===== src/rtl/divider.sv =====
// Sequential restoring divider: one quotient bit per clock behind a
// start/done handshake. Unsigned DIVIDEND_W / DIVISOR_W division producing
// a DIVIDEND_W-bit quotient and a DIVISOR_W-bit remainder.
//
// Optional feature (macro DIVIDER_ZERO_CHECK_EN): a zero divisor bypasses the
// iterative loop, reports quotient = all ones, remainder = low dividend bits,
// and raises div_by_zero. Without the macro, div_by_zero is held at 0 and a
// zero divisor takes the normal DIVIDEND_W-cycle path, which yields the same
// quotient/remainder values naturally.
//
// Handshake: start is sampled only in IDLE; the rising edge that sees
// start=1 in IDLE (and reset=0) is the accept edge. busy is high while the
// FSM iterates; done is a one-cycle pulse marking quotient/remainder valid.
// Results are held until the next accept clears them.
module divider #(
  parameter int DIVIDEND_W = 8,
  parameter int DIVISOR_W  = 4
) (
  input  logic                  clock,
  input  logic                  reset,
  input  logic                  start,
  input  logic [DIVIDEND_W-1:0] dividend,
  input  logic [DIVISOR_W-1:0]  divisor,
  output logic                  busy,
  output logic                  done,
  output logic [DIVIDEND_W-1:0] quotient,
  output logic [DIVISOR_W-1:0]  remainder,
  output logic                  div_by_zero,
  output logic [1:0]            dbg_state
);

  localparam int CNT_W = (DIVIDEND_W > 1) ? $clog2(DIVIDEND_W) : 1;

  localparam logic [1:0] S_IDLE = 2'd0;
  localparam logic [1:0] S_RUN  = 2'd1;
  localparam logic [1:0] S_DONE = 2'd2;
`ifdef DIVIDER_ZERO_CHECK_EN
  // One-cycle detour so a zero-divisor result lands one edge after accept.
  localparam logic [1:0] S_ZERO = 2'd3;
`endif

  logic [1:0]            state_q,     state_d;
  logic [CNT_W-1:0]      cnt_q,       cnt_d;
  logic [DIVIDEND_W-1:0] dvd_q,       dvd_d;
  logic [DIVISOR_W-1:0]  dvs_q,       dvs_d;
  logic [DIVISOR_W:0]    prem_q,      prem_d;
  logic [DIVIDEND_W-1:0] quo_q,       quo_d;
  logic [DIVIDEND_W-1:0] quotient_q,  quotient_d;
  logic [DIVISOR_W-1:0]  remainder_q, remainder_d;
  logic                  dbz_q,       dbz_d;

  // Trial subtraction for the current iteration.
  logic [DIVISOR_W:0] trial_p;
  logic [DIVISOR_W:0] trial_diff;
  logic               trial_ge;

  // Shift the next dividend bit into the partial remainder and compare.
  always_comb begin
    trial_p    = {prem_q[DIVISOR_W-1:0], dvd_q[DIVIDEND_W-1]};
    trial_diff = trial_p - {1'b0, dvs_q};
    trial_ge   = (trial_p >= {1'b0, dvs_q});
  end

  // Next-state logic for the FSM and the datapath registers.
  always_comb begin
    state_d     = state_q;
    cnt_d       = cnt_q;
    dvd_d       = dvd_q;
    dvs_d       = dvs_q;
    prem_d      = prem_q;
    quo_d       = quo_q;
    quotient_d  = quotient_q;
    remainder_d = remainder_q;
    dbz_d       = dbz_q;
    case (state_q)
      S_IDLE: begin
        if (start) begin
          dvd_d       = dividend;
          dvs_d       = divisor;
          prem_d      = '0;
          quo_d       = '0;
          cnt_d       = CNT_W'(DIVIDEND_W - 1);
          quotient_d  = '0;
          remainder_d = '0;
          dbz_d       = 1'b0;
          state_d     = S_RUN;
`ifdef DIVIDER_ZERO_CHECK_EN
          if (divisor == '0) state_d = S_ZERO;
`endif
        end
      end
      S_RUN: begin
        dvd_d  = dvd_q << 1;
        prem_d = trial_ge ? trial_diff : trial_p;
        quo_d  = {quo_q[DIVIDEND_W-2:0], trial_ge};
        cnt_d  = cnt_q - CNT_W'(1);
        if (cnt_q == '0) begin
          // Remainder is < divisor here, so the low DIVISOR_W bits suffice.
          quotient_d  = quo_d;
          remainder_d = prem_d[DIVISOR_W-1:0];
          state_d     = S_DONE;
        end
      end
`ifdef DIVIDER_ZERO_CHECK_EN
      S_ZERO: begin
        quotient_d  = '1;
        remainder_d = dvd_q[DIVISOR_W-1:0];
        dbz_d       = 1'b1;
        state_d     = S_DONE;
      end
`endif
      S_DONE: begin
        state_d = S_IDLE;
      end
      default: begin
        state_d = S_IDLE;
      end
    endcase
  end

  // State and datapath registers with synchronous active-high reset.
  always_ff @(posedge clock) begin
    if (reset) begin
      state_q     <= S_IDLE;
      cnt_q       <= '0;
      dvd_q       <= '0;
      dvs_q       <= '0;
      prem_q      <= '0;
      quo_q       <= '0;
      quotient_q  <= '0;
      remainder_q <= '0;
      dbz_q       <= 1'b0;
    end else begin
      state_q     <= state_d;
      cnt_q       <= cnt_d;
      dvd_q       <= dvd_d;
      dvs_q       <= dvs_d;
      prem_q      <= prem_d;
      quo_q       <= quo_d;
      quotient_q  <= quotient_d;
      remainder_q <= remainder_d;
      dbz_q       <= dbz_d;
    end
  end

  assign busy        = (state_q == S_RUN);
  assign done        = (state_q == S_DONE);
  assign quotient    = quotient_q;
  assign remainder   = remainder_q;
  assign div_by_zero = dbz_q;
  assign dbg_state   = state_q;

endmodule


===== config.mk =====
export PLATFORM = asap7
export DESIGN_NAME = divider
export DESIGN_NICKNAME = d
export VERILOG_FILES = /design/src/rtl/divider.sv
export SDC_FILE = /design/constraint.sdc
export NUM_CORES = 1
export LEC_CHECK = 0
export BUFFER_PORTS_ARGS = -buffer_cell BUFx3_ASAP7_75t_R
export CORE_MARGIN = 1
export CORE_UTILIZATION = 40
export CORNER = BC
export CTS_BUF_LIST = BUFx8_ASAP7_75t_R
export DETAILED_ROUTE_END_ITERATION = 8
export GPL_TIMING_DRIVEN = 0
export HOLD_SLACK_MARGIN = 8.0
export PLACE_DENSITY = 0.64
export SLEW_MARGIN = 20
export SYNTH_ARGS = -nofsm -noshare
export SYNTH_HDL_FRONTEND = slang
export SYNTH_SLANG_ARGS = --single-unit

===== constraint.sdc =====
# times in ps, capacitances in fF
create_clock -name clock -period 260 [get_ports clock]
set_input_delay 13 -clock clock [delete_from_list [all_inputs] [get_ports clock]]
set_output_delay 13 -clock clock [all_outputs]
set_load 1 [all_outputs]

==> summary.md, run 1 <==
| Metric | Value |
|---|---|
| Detail Route Antenna Nets | `0` |
| Post-Route WL | `543 um` |
| DP HPWL | `400.4 um` |
| Final slew viol count | `0` |
| Tot GR Track Use | `6.326%` |
| H-tree Lvls | `2` |
| GRT Residual Overflow | `0` |
| Post-synth cell types | `35` |
| Clock sink count | `40` |
| Vias in the first global route | `1977` |
| FP Rows | `31` |
| Syn Inst Count | `216` |
| Sequential-to-total area share from yosys stat | `40.06%` |
| Syn nets | `232` |
| GR Util M4 | `2.498%` |
| Post-CTS resize count | `0` |
| Die W | `10.53 um` |
| Max VDD drop | `0.004819 V` |
| Worst EP arrival | `235 ps` |
| # hold bufs at CTS | `18` |
| Die height | `10.53 um` |
| Worst path cell trace | `INVx1 -> FAx1 -> XOR2x2 -> XNOR2x2 -> AND2x2 -> AO21x1 -> OA211x2` |
| Period utilisation layout | `76.85%` |
| Core footprint | `70.96 um^2` |
| Slowest-stage cell, CP | `DFFHQNx1` |
| Post-CTS Setup Inserts | `0` |
| Most used routing layer | `M2` |
| Final setup vio count | `0` |
| Syn_area_per_cell | `0.1348 um^2` |
| Clock period minus worst slack | `199.8 ps` |
| Drt first-iter violations | `9` |
| Least-Margin Pin Slew | `52.10 ps` |
| DRC Markers | `0` |
| Clk pwr share | `30.2%` |
| I/O pins | `32` |
| Largest net degree at the start of global routing | `15` |
| Max FO, Critical Path | `5` |
| Global-route wire length before repair | `901 um` |
| Min-Delay Path Class | `input pin to flip-flop` |
| Via density | `6.162` |
| Yosys warns | `1` |
| Critical Path End Type | `flip-flop` |
| Final nets | `286` |
| Worst-skew pair later-pin latency | `37 ps` |
| Slowest stage delay, CP | `50 ps` |
| Fraction of layout cells with a size suffix above 1 | `46.49%` |
| Worst Setup Start Kind | `flip-flop` |
| Power Internal | `436.5 uW` |
| Initial Util | `41.03%` |
| Final GP Congestion | `0.5248` |
| #FFs+latches synth | `40` |
| Worst EP required | `296 ps` |
| Ant diodes | `0` |
| Die area | `110.9 um^2` |
| Leak Pwr | `21.21 nW` |
| Max-cap viol count | `0` |
| Place WS | `56.53 ps` |
| Critical path class | `flip-flop to flip-flop` |
| RSZ-0062 raised after global routing | `false` |
| Status | `finished clean` |
| Worst Skew | `2.258 ps` |
| Seq pwr share | `43.8%` |
| Worst relative slew slack | `83.72%` |
| M3 Use GR | `11.55%` |
| Area of the multi-input gates | `14.90 um^2` |
| Setup TNS | `0 ps` |
| Router iterations before antenna repair | `2` |
| Power density cells | `17440 nW/um^2` |
| DR WL/cell | `1.631 um` |
| Cell Area, Synth | `29.12 um^2` |
| FILL cells | `412` |
| I/O Buffers | `29` |
| Final worst slack | `60.18 ps` |
| Sw Ratio | `30.32%` |
| CTS Buffer Depth | `2` |
| Fmax | `5005 MHz` |
| Final Hold Viols | `0` |
| Via total after detailed routing | `2052` |
| CTS tree | `done` |
| Combinational Power Share | `26.0%` |
| Syn-to-layout area delta | `23.39%` |
| M2 Use GR | `15.05%` |
| Worst-path clk slew | `14 ps` |
| Root Driver | `BUFx8` |
| Total net switching power | `190.0 uW` |
| Sequential cell area | `11.66 um^2` |
| CTS buffer count | `5` |
-- synthesized netlist by cell type --
master	number	area [um^2]
NAND2x1	17	1.487
BUFx2	9	0.6561
INVx4	1	0.08748
OR3x1	3	0.2624
OA211x2	21	2.449
AND3x1	9	0.7873
TIELOx1	1	0.04374
BUFx6f	1	0.1458
INVx2	3	0.1750
OA31x2	1	0.2187
OA21x2	9	0.9185
AO21x2	1	0.1021
AO22x1	2	0.2624
DFFHQNx1	40	11.66
NAND2x2	1	0.1458
XOR2x2	1	0.1604
AO32x1	1	0.1166
AND4x1	2	0.2041
FAx1	1	0.2041
AND2x2	14	1.225
AO32x2	2	0.2624
AND2x4	1	0.1458
AO211x2	2	0.4666
AOI211x1	9	1.575
INVx1	27	1.181
XNOR2x2	1	0.1604
OAI22x1	7	1.021
AO21x1	11	0.9623
AOI21x1	2	0.2333
OAI21x1	6	0.6998
AO221x1	1	0.1458
NOR3x1	1	0.1604
XOR2x1	1	0.1750
BUFx3	3	0.2624
NOR2x1	4	0.3499
-- layout make-up --
class | instances | area share (%)
plain buffers | 13 | 2.963
clock buffers | 5 | 2.435
clock inverters | 3 | 0.7711
inverters | 31 | 4.018
multi-input cells | 131 | 41.48
flip-flops and latches | 40 | 32.47
well taps | 62 | 5.032
tie cells | 1 | 0.1218
repair buffers | 47 | 10.71
-- per-layer routing --
metal	vias up	routed length (um)
M1	848	-
M2	1103	238
M3	82	247
M4	19	43
M5	0	14
M6	0	0
M7	-	0
-- cells in the final DEF, fill, tap and decap left out, drive strengths merged, types with 4 or more instances in the layout --
cell    instances
NOR2            4
OAI21           6
BUF            65
INV            34
NAND2          18
DFFHQN         40
AOI211          9
AND3            9
OA21            9
OA211          21
OAI22           7
AND2           15
AO21           12
-- worst paths after layout --
path,end,start,slack [ps],cells after the start
worst max-delay path,remainder[2]$_SDFFE_PP0P_,prem_q[0]$_SDFFE_PP0P_,60,7
worst min-delay path,cnt_q[1]$_SDFFE_PP0P_,reset,10,4
worst max register to register,remainder[2]$_SDFFE_PP0P_,prem_q[0]$_SDFFE_PP0P_,60,7
worst min register to register,dvd_q[6]$_SDFFE_PP0P_,dvd_q[6]$_SDFFE_PP0P_,40,1
-- flip-flops by register name (all words and copies together), names as in the netlist --
register and count:
dbg_state 2, dvs_q 4, remainder 4, prem_q 4
dvd_q 8, quotient 8, quo_q 7, cnt_q 3
-- cell families (layout without fill, tap and decap cells) --
family	after synthesis	in the layout	share of synthesized area, %
AO/OA/AOI/OAI	75	75	32.40
AND/OR/NAND/NOR	52	52	16.37
buffers and inverters	44	99	8.613
flip-flops	40	40	40.06
XOR/XNOR	3	3	1.703
adder cells (fa/ha/maj)	1	1	0.7011
other	1	1	0.1502
-- worst max-delay path, delay by kind of cell, from the launching register on --
kind	cells	cell delay, ps
XOR/XNOR	2	54
adder cells (fa/ha/maj)	1	23
AND/OR/NAND/NOR	1	13
AO/OA/AOI/OAI	2	38
flip-flops	1	50
buffers and inverters	1	19
-- per-stage QoR --
step           util [%]  cell area (um^2)  hold slack, ps  std cells  power (mW)
2_1_floorplan         -             29.12           24.08        216      0.4069
6_report          50.63             35.93           10.14        333      0.6266
3_3_place_gp      47.15             33.46           31.49        307      0.4377
5_1_grt           50.63             35.93           11.68        333      0.6448
3_5_place_dp      47.15             33.46           31.21        307      0.4386
4_1_cts           50.63             35.93           10.04        333      0.6298
-- power groups by stage --
| stage | Sequential [mW] | Clock [mW] | Combinational, mW |
|---|---|---|---|
| final | 0.275 | 0.189 | 0.163 |
| after global routing | 0.276 | 0.198 | 0.171 |
| after CTS | 0.275 | 0.192 | 0.163 |
| after detailed placement | 0.282 | 0 | 0.157 |
| after global placement | 0.282 | 0 | 0.156 |
| after floorplan | 0.280 | 0 | 0.127 |
Note: power is estimated with default switching activity, not from simulation.
==> run 2, diff against run 1 <==
==> constraint.sdc (replaced) <==
# times in ps, capacitances in fF
create_clock -name clock -period 189 [get_ports clock]
set_input_delay 9.45 -clock clock [delete_from_list [all_inputs] [get_ports clock]]
set_output_delay 9.45 -clock clock [all_outputs]
set_load 1 [all_outputs]
==> summary.md, run 2 (same netlist as run 1, synthesis figures left out) <==
| Metric | Value |
|---|---|
| DR WL/cell | `1.575 um (-3.4%)` |
| Via density | `6.251 (+1.4%)` |
| Worst relative slew slack | `84.46% (+0.74 points)` |
| Area of the multi-input gates | `14.96 um^2 (+0.39%)` |
| Cell area after placement | `33.56 um^2 (+0.31%)` |
| Worst EP arrival | `222 ps (-13 ps)` |
| Cell count after placement | `307 (unchanged)` |
| GR Util M4 | `2.057% (-0.44 points)` |
| Most used routing layer | `M2` |
| Seq pwr share | `43.5% (-0.3 points)` |
| Reg-to-reg setup timing slack | `2 ps (-58 ps)` |
| Initial Util | `41.03% (unchanged)` |
| Least-Margin Pin Slew | `49.73 ps (-2.375 ps)` |
| Sequential cell area | `11.72 um^2 (+0.50%)` |
| Max FO, Critical Path | `3 (-2)` |
| Clk pwr share | `29.8% (-0.4 points)` |
| Worst EP required | `224 ps (-72 ps)` |
| Final slew viol count | `0 (unchanged)` |
| Die height | `10.53 um (unchanged)` |
| Die W | `10.53 um (unchanged)` |
| Clock period minus worst slack | `187.3 ps (-12.51 ps)` |
| Detail Route Antenna Nets | `0 (unchanged)` |
| Router iterations before antenna repair | `2 (unchanged)` |
| Worst-path clk slew | `13 ps (about the same)` |
| Setup TNS | `0 ps (unchanged)` |
| Fraction of layout cells with a size suffix above 1 | `50.18% (+3.7 points)` |
| Largest net degree at the start of global routing | `15 (unchanged)` |
| Global-route wire length before repair | `873 um (-3.1%)` |
| GRT Residual Overflow | `0 (unchanged)` |
| Power density cells | `23750 nW/um^2 (+36%)` |
| Worst Skew | `1.709 ps (-0.5493 ps)` |
| Place WS | `-10.36 ps (-66.90 ps)` |
| Fmax | `5339 MHz (+6.7%)` |
| Layout Cells excl Fill | `339 (+1.8%)` |
| Combinational Power Share | `26.7% (+0.7 points)` |
| Post-Route WL | `534 um (-1.7%)` |
| Critical path class | `flip-flop to flip-flop` |
| CTS Buffer Depth | `2 (unchanged)` |
| Drt first-iter violations | `46 (+37)` |
| Syn-to-layout area delta | `25.59%` |
| H-tree Lvls | `2 (unchanged)` |
| Vias in the first global route | `2020 (+2.2%)` |
| Final worst slack | `1.687 ps (-58.49 ps)` |
| Max VDD drop | `0.007716 V (+60%)` |
| Min-Delay Path Class | `input pin to flip-flop` |
| Final nets | `292 (+2.1%)` |
| Most frequent cells in the layout | `BUFx3 (36), DFFHQNx1 (36), BUFx2 (29), INVx1 (25), OA211x2 (21)` |
| FILL cells | `391 (-5.1%)` |
| Final Hold Viols | `0 (unchanged)` |
| Power Internal | `606.2 uW (+39%)` |
| Core footprint | `70.96 um^2 (unchanged)` |
| Final setup vio count | `0 (unchanged)` |
| Clock sink count | `40 (unchanged)` |
| Leak Pwr | `22.02 nW (+3.8%)` |
| Final instance area | `36.57 um^2 (+1.8%)` |
| DRC Markers | `0 (unchanged)` |
| Tot GR Track Use | `6.004% (-0.32 points)` |
| DP HPWL | `391.4 um (-2.2%)` |
| Final GP Congestion | `0.5355 (+2.0%)` |
| CTS buffer count | `5 (unchanged)` |
| FP Rows | `31 (unchanged)` |
| Root Driver | `BUFx8` |
| Status | `finished clean` |
| I/O Buffers | `29 (unchanged)` |
| Critical Path End Type | `flip-flop` |
| M2 Use GR | `13.83% (-1.2 points)` |
| Worst-skew pair later-pin latency | `36 ps (about the same)` |
| Die area | `110.9 um^2 (unchanged)` |
| Ant diodes | `0 (unchanged)` |
| Sw Ratio | `30.19% (-0.13 points)` |
| Worst Setup Start Kind | `flip-flop` |
| RSZ-0062 raised after global routing | `true` |
| Max-cap viol count | `0 (unchanged)` |
| CTS tree | `done` |
| Period utilisation layout | `99.11% (+22 points)` |
| Fin util | `51.53% (+0.90 points)` |
| Via total after detailed routing | `2119 (+3.3%)` |
| I/O pins | `32 (unchanged)` |
| Total chip power | `868.3 uW (+39%)` |
| M3 Use GR | `11.75% (+0.20 points)` |
| Total net switching power | `262.2 uW (+38%)` |
| Fin Hold WS | `14.08 ps (+3.947 ps)` |
run 2: changes by cell type in the layout (fill, tap and decap cells not counted):
cell / previous run / this run
INVx1: 27 / 25
DFFHQNx1: 40 / 36
NAND2x2: 1 / 2
BUFx2: 27 / 29
INVx2: 3 / 5
DFFHQNx2: 0 / 4
BUFx3: 32 / 36
NAND2x1: 17 / 16
run 2: power groups by stage:
stage          clock (mW)  combinational (mW)  sequential (mW)
2_1_floorplan           0               0.175            0.386
3_3_place_gp            0               0.215            0.389
3_5_place_dp            0               0.215            0.389
4_1_cts             0.261               0.232            0.377
5_1_grt             0.269               0.242            0.379
6_report            0.259               0.232            0.377
run 2: routing by layer:
metal	up-vias	share of wire, %	wire length, um
M3	98	47	250
M6	0	0	0
M2	1144	41	219
M4	18	9.4	50
M1	859	-	-
M7	-	0	0
M5	0	2.4	13
run 2: what timing repair did:
item	in CTS	in global routing
cloned	0	0
hold buffers	20	0
pin swaps	0	2
gates resized for setup	0	3
setup buffers	3	1
endpoints found under the hold margin	16	0
endpoints found under the setup margin	2	4
run 2: path summary, 6_finish.rpt:
path / startpoint / to / cells past startpoint
setup reg to reg: dvs_q[0]$_SDFFE_PP0P_ / remainder[2]$_SDFFE_PP0P_ / 8
hold / removal: dividend[4] / dvd_q[4]$_SDFFE_PP0P_ / 5
hold reg to reg: dvd_q[6]$_SDFFE_PP0P_ / dvd_q[6]$_SDFFE_PP0P_ / 1
setup / recovery: dvs_q[0]$_SDFFE_PP0P_ / remainder[2]$_SDFFE_PP0P_ / 8
run 2: cell type report:
| class | instances | share of cell area [%] |
|---|---|---|
| Inverter | 31 | 4.027 |
| Timing Repair Buffer | 53 | 11.88 |
| Buffer | 13 | 2.911 |
| Tie cell | 1 | 0.1196 |
| Clock buffer | 5 | 2.392 |
| Clock inverter | 3 | 0.7576 |
| Sequential cell | 40 | 32.06 |
| Tap cell | 62 | 4.944 |
| Multi-Input combinational cell | 131 | 40.91 |
run 2: critical path, cell delays in order (launching register included):
cell and delay [ps]:
DFFHQNx1 41, INVx2 13, NAND2x2 8, FAx1 17, XOR2x2 30, XNOR2x2 24
AND2x2 13, AO21x1 16, OA211x2 23
==> run 3, diff against run 2 <==
--- a/config.mk
+++ b/config.mk
@@ -7,13 +7,14 @@
 export LEC_CHECK = 0
 export BUFFER_PORTS_ARGS = -buffer_cell BUFx3_ASAP7_75t_R
 export CORE_MARGIN = 1
-export CORE_UTILIZATION = 40
+export CORE_UTILIZATION = 53
 export CORNER = BC
 export CTS_BUF_LIST = BUFx8_ASAP7_75t_R
+export CTS_CLUSTER_DIAMETER = 30
 export DETAILED_ROUTE_END_ITERATION = 8
 export GPL_TIMING_DRIVEN = 0
 export HOLD_SLACK_MARGIN = 8.0
-export PLACE_DENSITY = 0.64
+export PLACE_DENSITY = 0.82
 export SLEW_MARGIN = 20
 export SYNTH_ARGS = -nofsm -noshare
 export SYNTH_HDL_FRONTEND = slang
==> constraint.sdc (replaced) <==
# times in ps, capacitances in fF
create_clock -name clock -period 160 [get_ports clock]
set_input_delay 8 -clock clock [delete_from_list [all_inputs] [get_ports clock]]
set_output_delay 8 -clock clock [all_outputs]
set_load 1 [all_outputs]
==> summary.md, run 3 (same netlist as run 1, synthesis figures left out) <==
| Metric | Value |
|---|---|
| Status | `finished, violations left` |
| Failing checks | `setup timing` |
| Router iterations before antenna repair | `4 (+2)` |
| Detail Route Antenna Nets | `0 (unchanged)` |
| Min-Delay Path Class | `input pin to flip-flop` |
| Clock period minus worst slack | `185.3 ps (-1.994 ps)` |
| Fmax | `5396 MHz (+1.1%)` |
| Most frequent cells in the layout | `BUFx3 (49), DFFHQNx1 (36), BUFx2 (27), INVx1 (25), OA211x2 (21)` |
| Worst EP arrival | `221 ps (-2 ps)` |
| Fraction of layout cells with a size suffix above 1 | `53.26% (+3.1 points)` |
| Final worst slack | `-25.32 ps (-27.01 ps)` |
| Die height | `9.411 um (-11%)` |
| Drt first-iter violations | `26 (-43%)` |
| Least-Margin Pin Slew | `48.87 ps (-0.8592 ps)` |
| Worst Skew | `2.119 ps (+0.4104 ps)` |
| Via density | `6.252 (about the same)` |
| R2R depth | `8 (unchanged)` |
| Final Hold Viols | `0 (unchanged)` |
| Vias in the first global route | `2128 (+5.3%)` |
| Tot GR Track Use | `8.370% (+2.4 points)` |
| Worst relative slew slack | `84.73% (+0.27 points)` |
| Critical path class | `flip-flop to flip-flop` |
| Final nets | `306 (+4.8%)` |
| M2 wire length | `210 um (-4.1%)` |
| I/O pins | `32 (unchanged)` |
| CTS tree | `done` |
| Worst EP required | `195 ps (-29 ps)` |
| H-tree Lvls | `2 (unchanged)` |
| Final slew viol count | `0 (unchanged)` |
| Routed M3 length | `288 um (+15%)` |
| M4 WL | `58 um (+16%)` |
| FILL cells | `263 (-33%)` |
| DRC Markers | `0 (unchanged)` |
| DP HPWL | `379.2 um (-3.1%)` |
| RSZ-0062 raised after global routing | `true` |
| FP Rows | `27 (-13%)` |
| Via total after detailed routing | `2157 (+1.8%)` |
| Root Driver | `BUFx8` |
| Leak Pwr | `23.73 nW (+7.7%)` |
| Max FO, Critical Path | `2 (-1)` |
| Die area | `88.57 um^2 (-20%)` |
| Global-route wire length before repair | `937 um (+7.3%)` |
| Initial Util | `54.38% (+13 points)` |
| Final GP Congestion | `0.4947 (-7.6%)` |
| Fin Hold WS | `8.406 ps (-5.678 ps)` |
| Clock sink count | `40 (unchanged)` |
| Max VDD drop | `0.008649 V (+12%)` |
| Worst Setup Start Kind | `flip-flop` |
| Period utilisation layout | `115.8% (+17 points)` |
| DR WL/cell | `1.652 um (+4.9%)` |
| Total chip power | `1.072 mW (+23%)` |
| Max-cap viol count | `0 (unchanged)` |
| Hold Crit Depth | `4 (-1)` |
| Final setup vio count | `16 (+16)` |
| Power density cells | `28230 nW/um^2 (+19%)` |
| Worst-skew pair later-pin latency | `37 ps (about the same)` |
| Post-Route WL | `570 um (+6.7%)` |
| Syn-to-layout area delta | `30.40%` |
| Largest net degree at the start of global routing | `14 (-1)` |
| Critical Path End Type | `flip-flop` |
| Commonest non-fill, non-tap cell in the layout | `BUFx3` |
| Ant diodes | `0 (unchanged)` |
| GRT Residual Overflow | `0 (unchanged)` |
| Core footprint | `53.54 um^2 (-25%)` |
| CTS buffer count | `5 (unchanged)` |
| Worst-path clk slew | `14 ps (about the same)` |
| Die W | `9.411 um (-11%)` |
| I/O Buffers | `29 (unchanged)` |
| CTS Buffer Depth | `2 (unchanged)` |
## run 3: timing repair
| item | CTS | global route |
|---|---|---|
| hold buffers | 19 | 0 |
| setup endpoints to repair | 24 | 29 |
| setup buffers | 15 | 4 |
| gates resized for setup | 6 | 4 |
| hold endpoints to repair | 16 | 0 |
| pin swaps | 8 | 8 |
## run 3: path summary, 6_finish.rpt
path                                to                  start  slack [ps]
max          remainder[2]$_SDFFE_PP0P_  dvs_q[0]$_SDFFE_PP0P_         -25
min              dvd_q[1]$_SDFFE_PP0P_                  reset           8
max reg2reg  remainder[2]$_SDFFE_PP0P_  dvs_q[0]$_SDFFE_PP0P_         -25
min reg2reg      dvd_q[3]$_SDFFE_PP0P_  dvd_q[3]$_SDFFE_PP0P_          40
## run 3: worst max-delay path, cell delays in order (launching register included)
cell	delay, ps
DFFHQNx1	41
INVx2	12
NAND2x2	8
FAx1	17
XOR2x2	29
XNOR2x2	24
AND2x2	13
AO21x1	15
OA211x2	22
## run 3: layer usage
layer / share of wire, % / track usage [%] / up-vias
M3: 51 / 17.17 / 114
M1: - / - / 888
M4: 10 / 3.400 / 15
M7: 0 / 0 / -
M6: 0 / 0 / 0
M2: 37 / 17.80 / 1140
M5: 1.9 / 2.142 / 0
## run 3: layout make-up
type,instances,area (um^2),area share (%)
Multi-Input combinational cell,131,15.09,39.75
Sequential cell,40,11.72,30.88
Timing Repair Buffer,67,5.701,15.02
Tap cell,54,1.575,4.147
Inverter,31,1.473,3.879
Buffer,13,1.137,2.995
Clock buffer,6,1.050,2.765
Clock inverter,2,0.1750,0.4608
Tie cell,1,0.04374,0.1152
## run 3: power by group
| part | switching, mW | internal (mW) |
|---|---|---|
| Clock | 0.143 | 0.178 |
| Combinational | 0.147 | 0.162 |
| Sequential | 0.0201 | 0.422 |
## run 3: stage by stage
step / utilization [%] / TNS [ps] / instances / instance area (um^2) / setup slack [ps]
6_report: 70.91 / -163.4 / 345 / 37.97 / -25.32
5_1_grt: 70.91 / -250.0 / 345 / 37.97 / -30.45
4_1_cts: 69.96 / -136.9 / 341 / 37.46 / -25.42
3_5_place_dp: 62.28 / -323.0 / 299 / 33.34 / -38.69
3_3_place_gp: 62.28 / -292.1 / 299 / 33.34 / -37.57
2_1_floorplan: - / -139.1 / 216 / 29.23 / -32.46
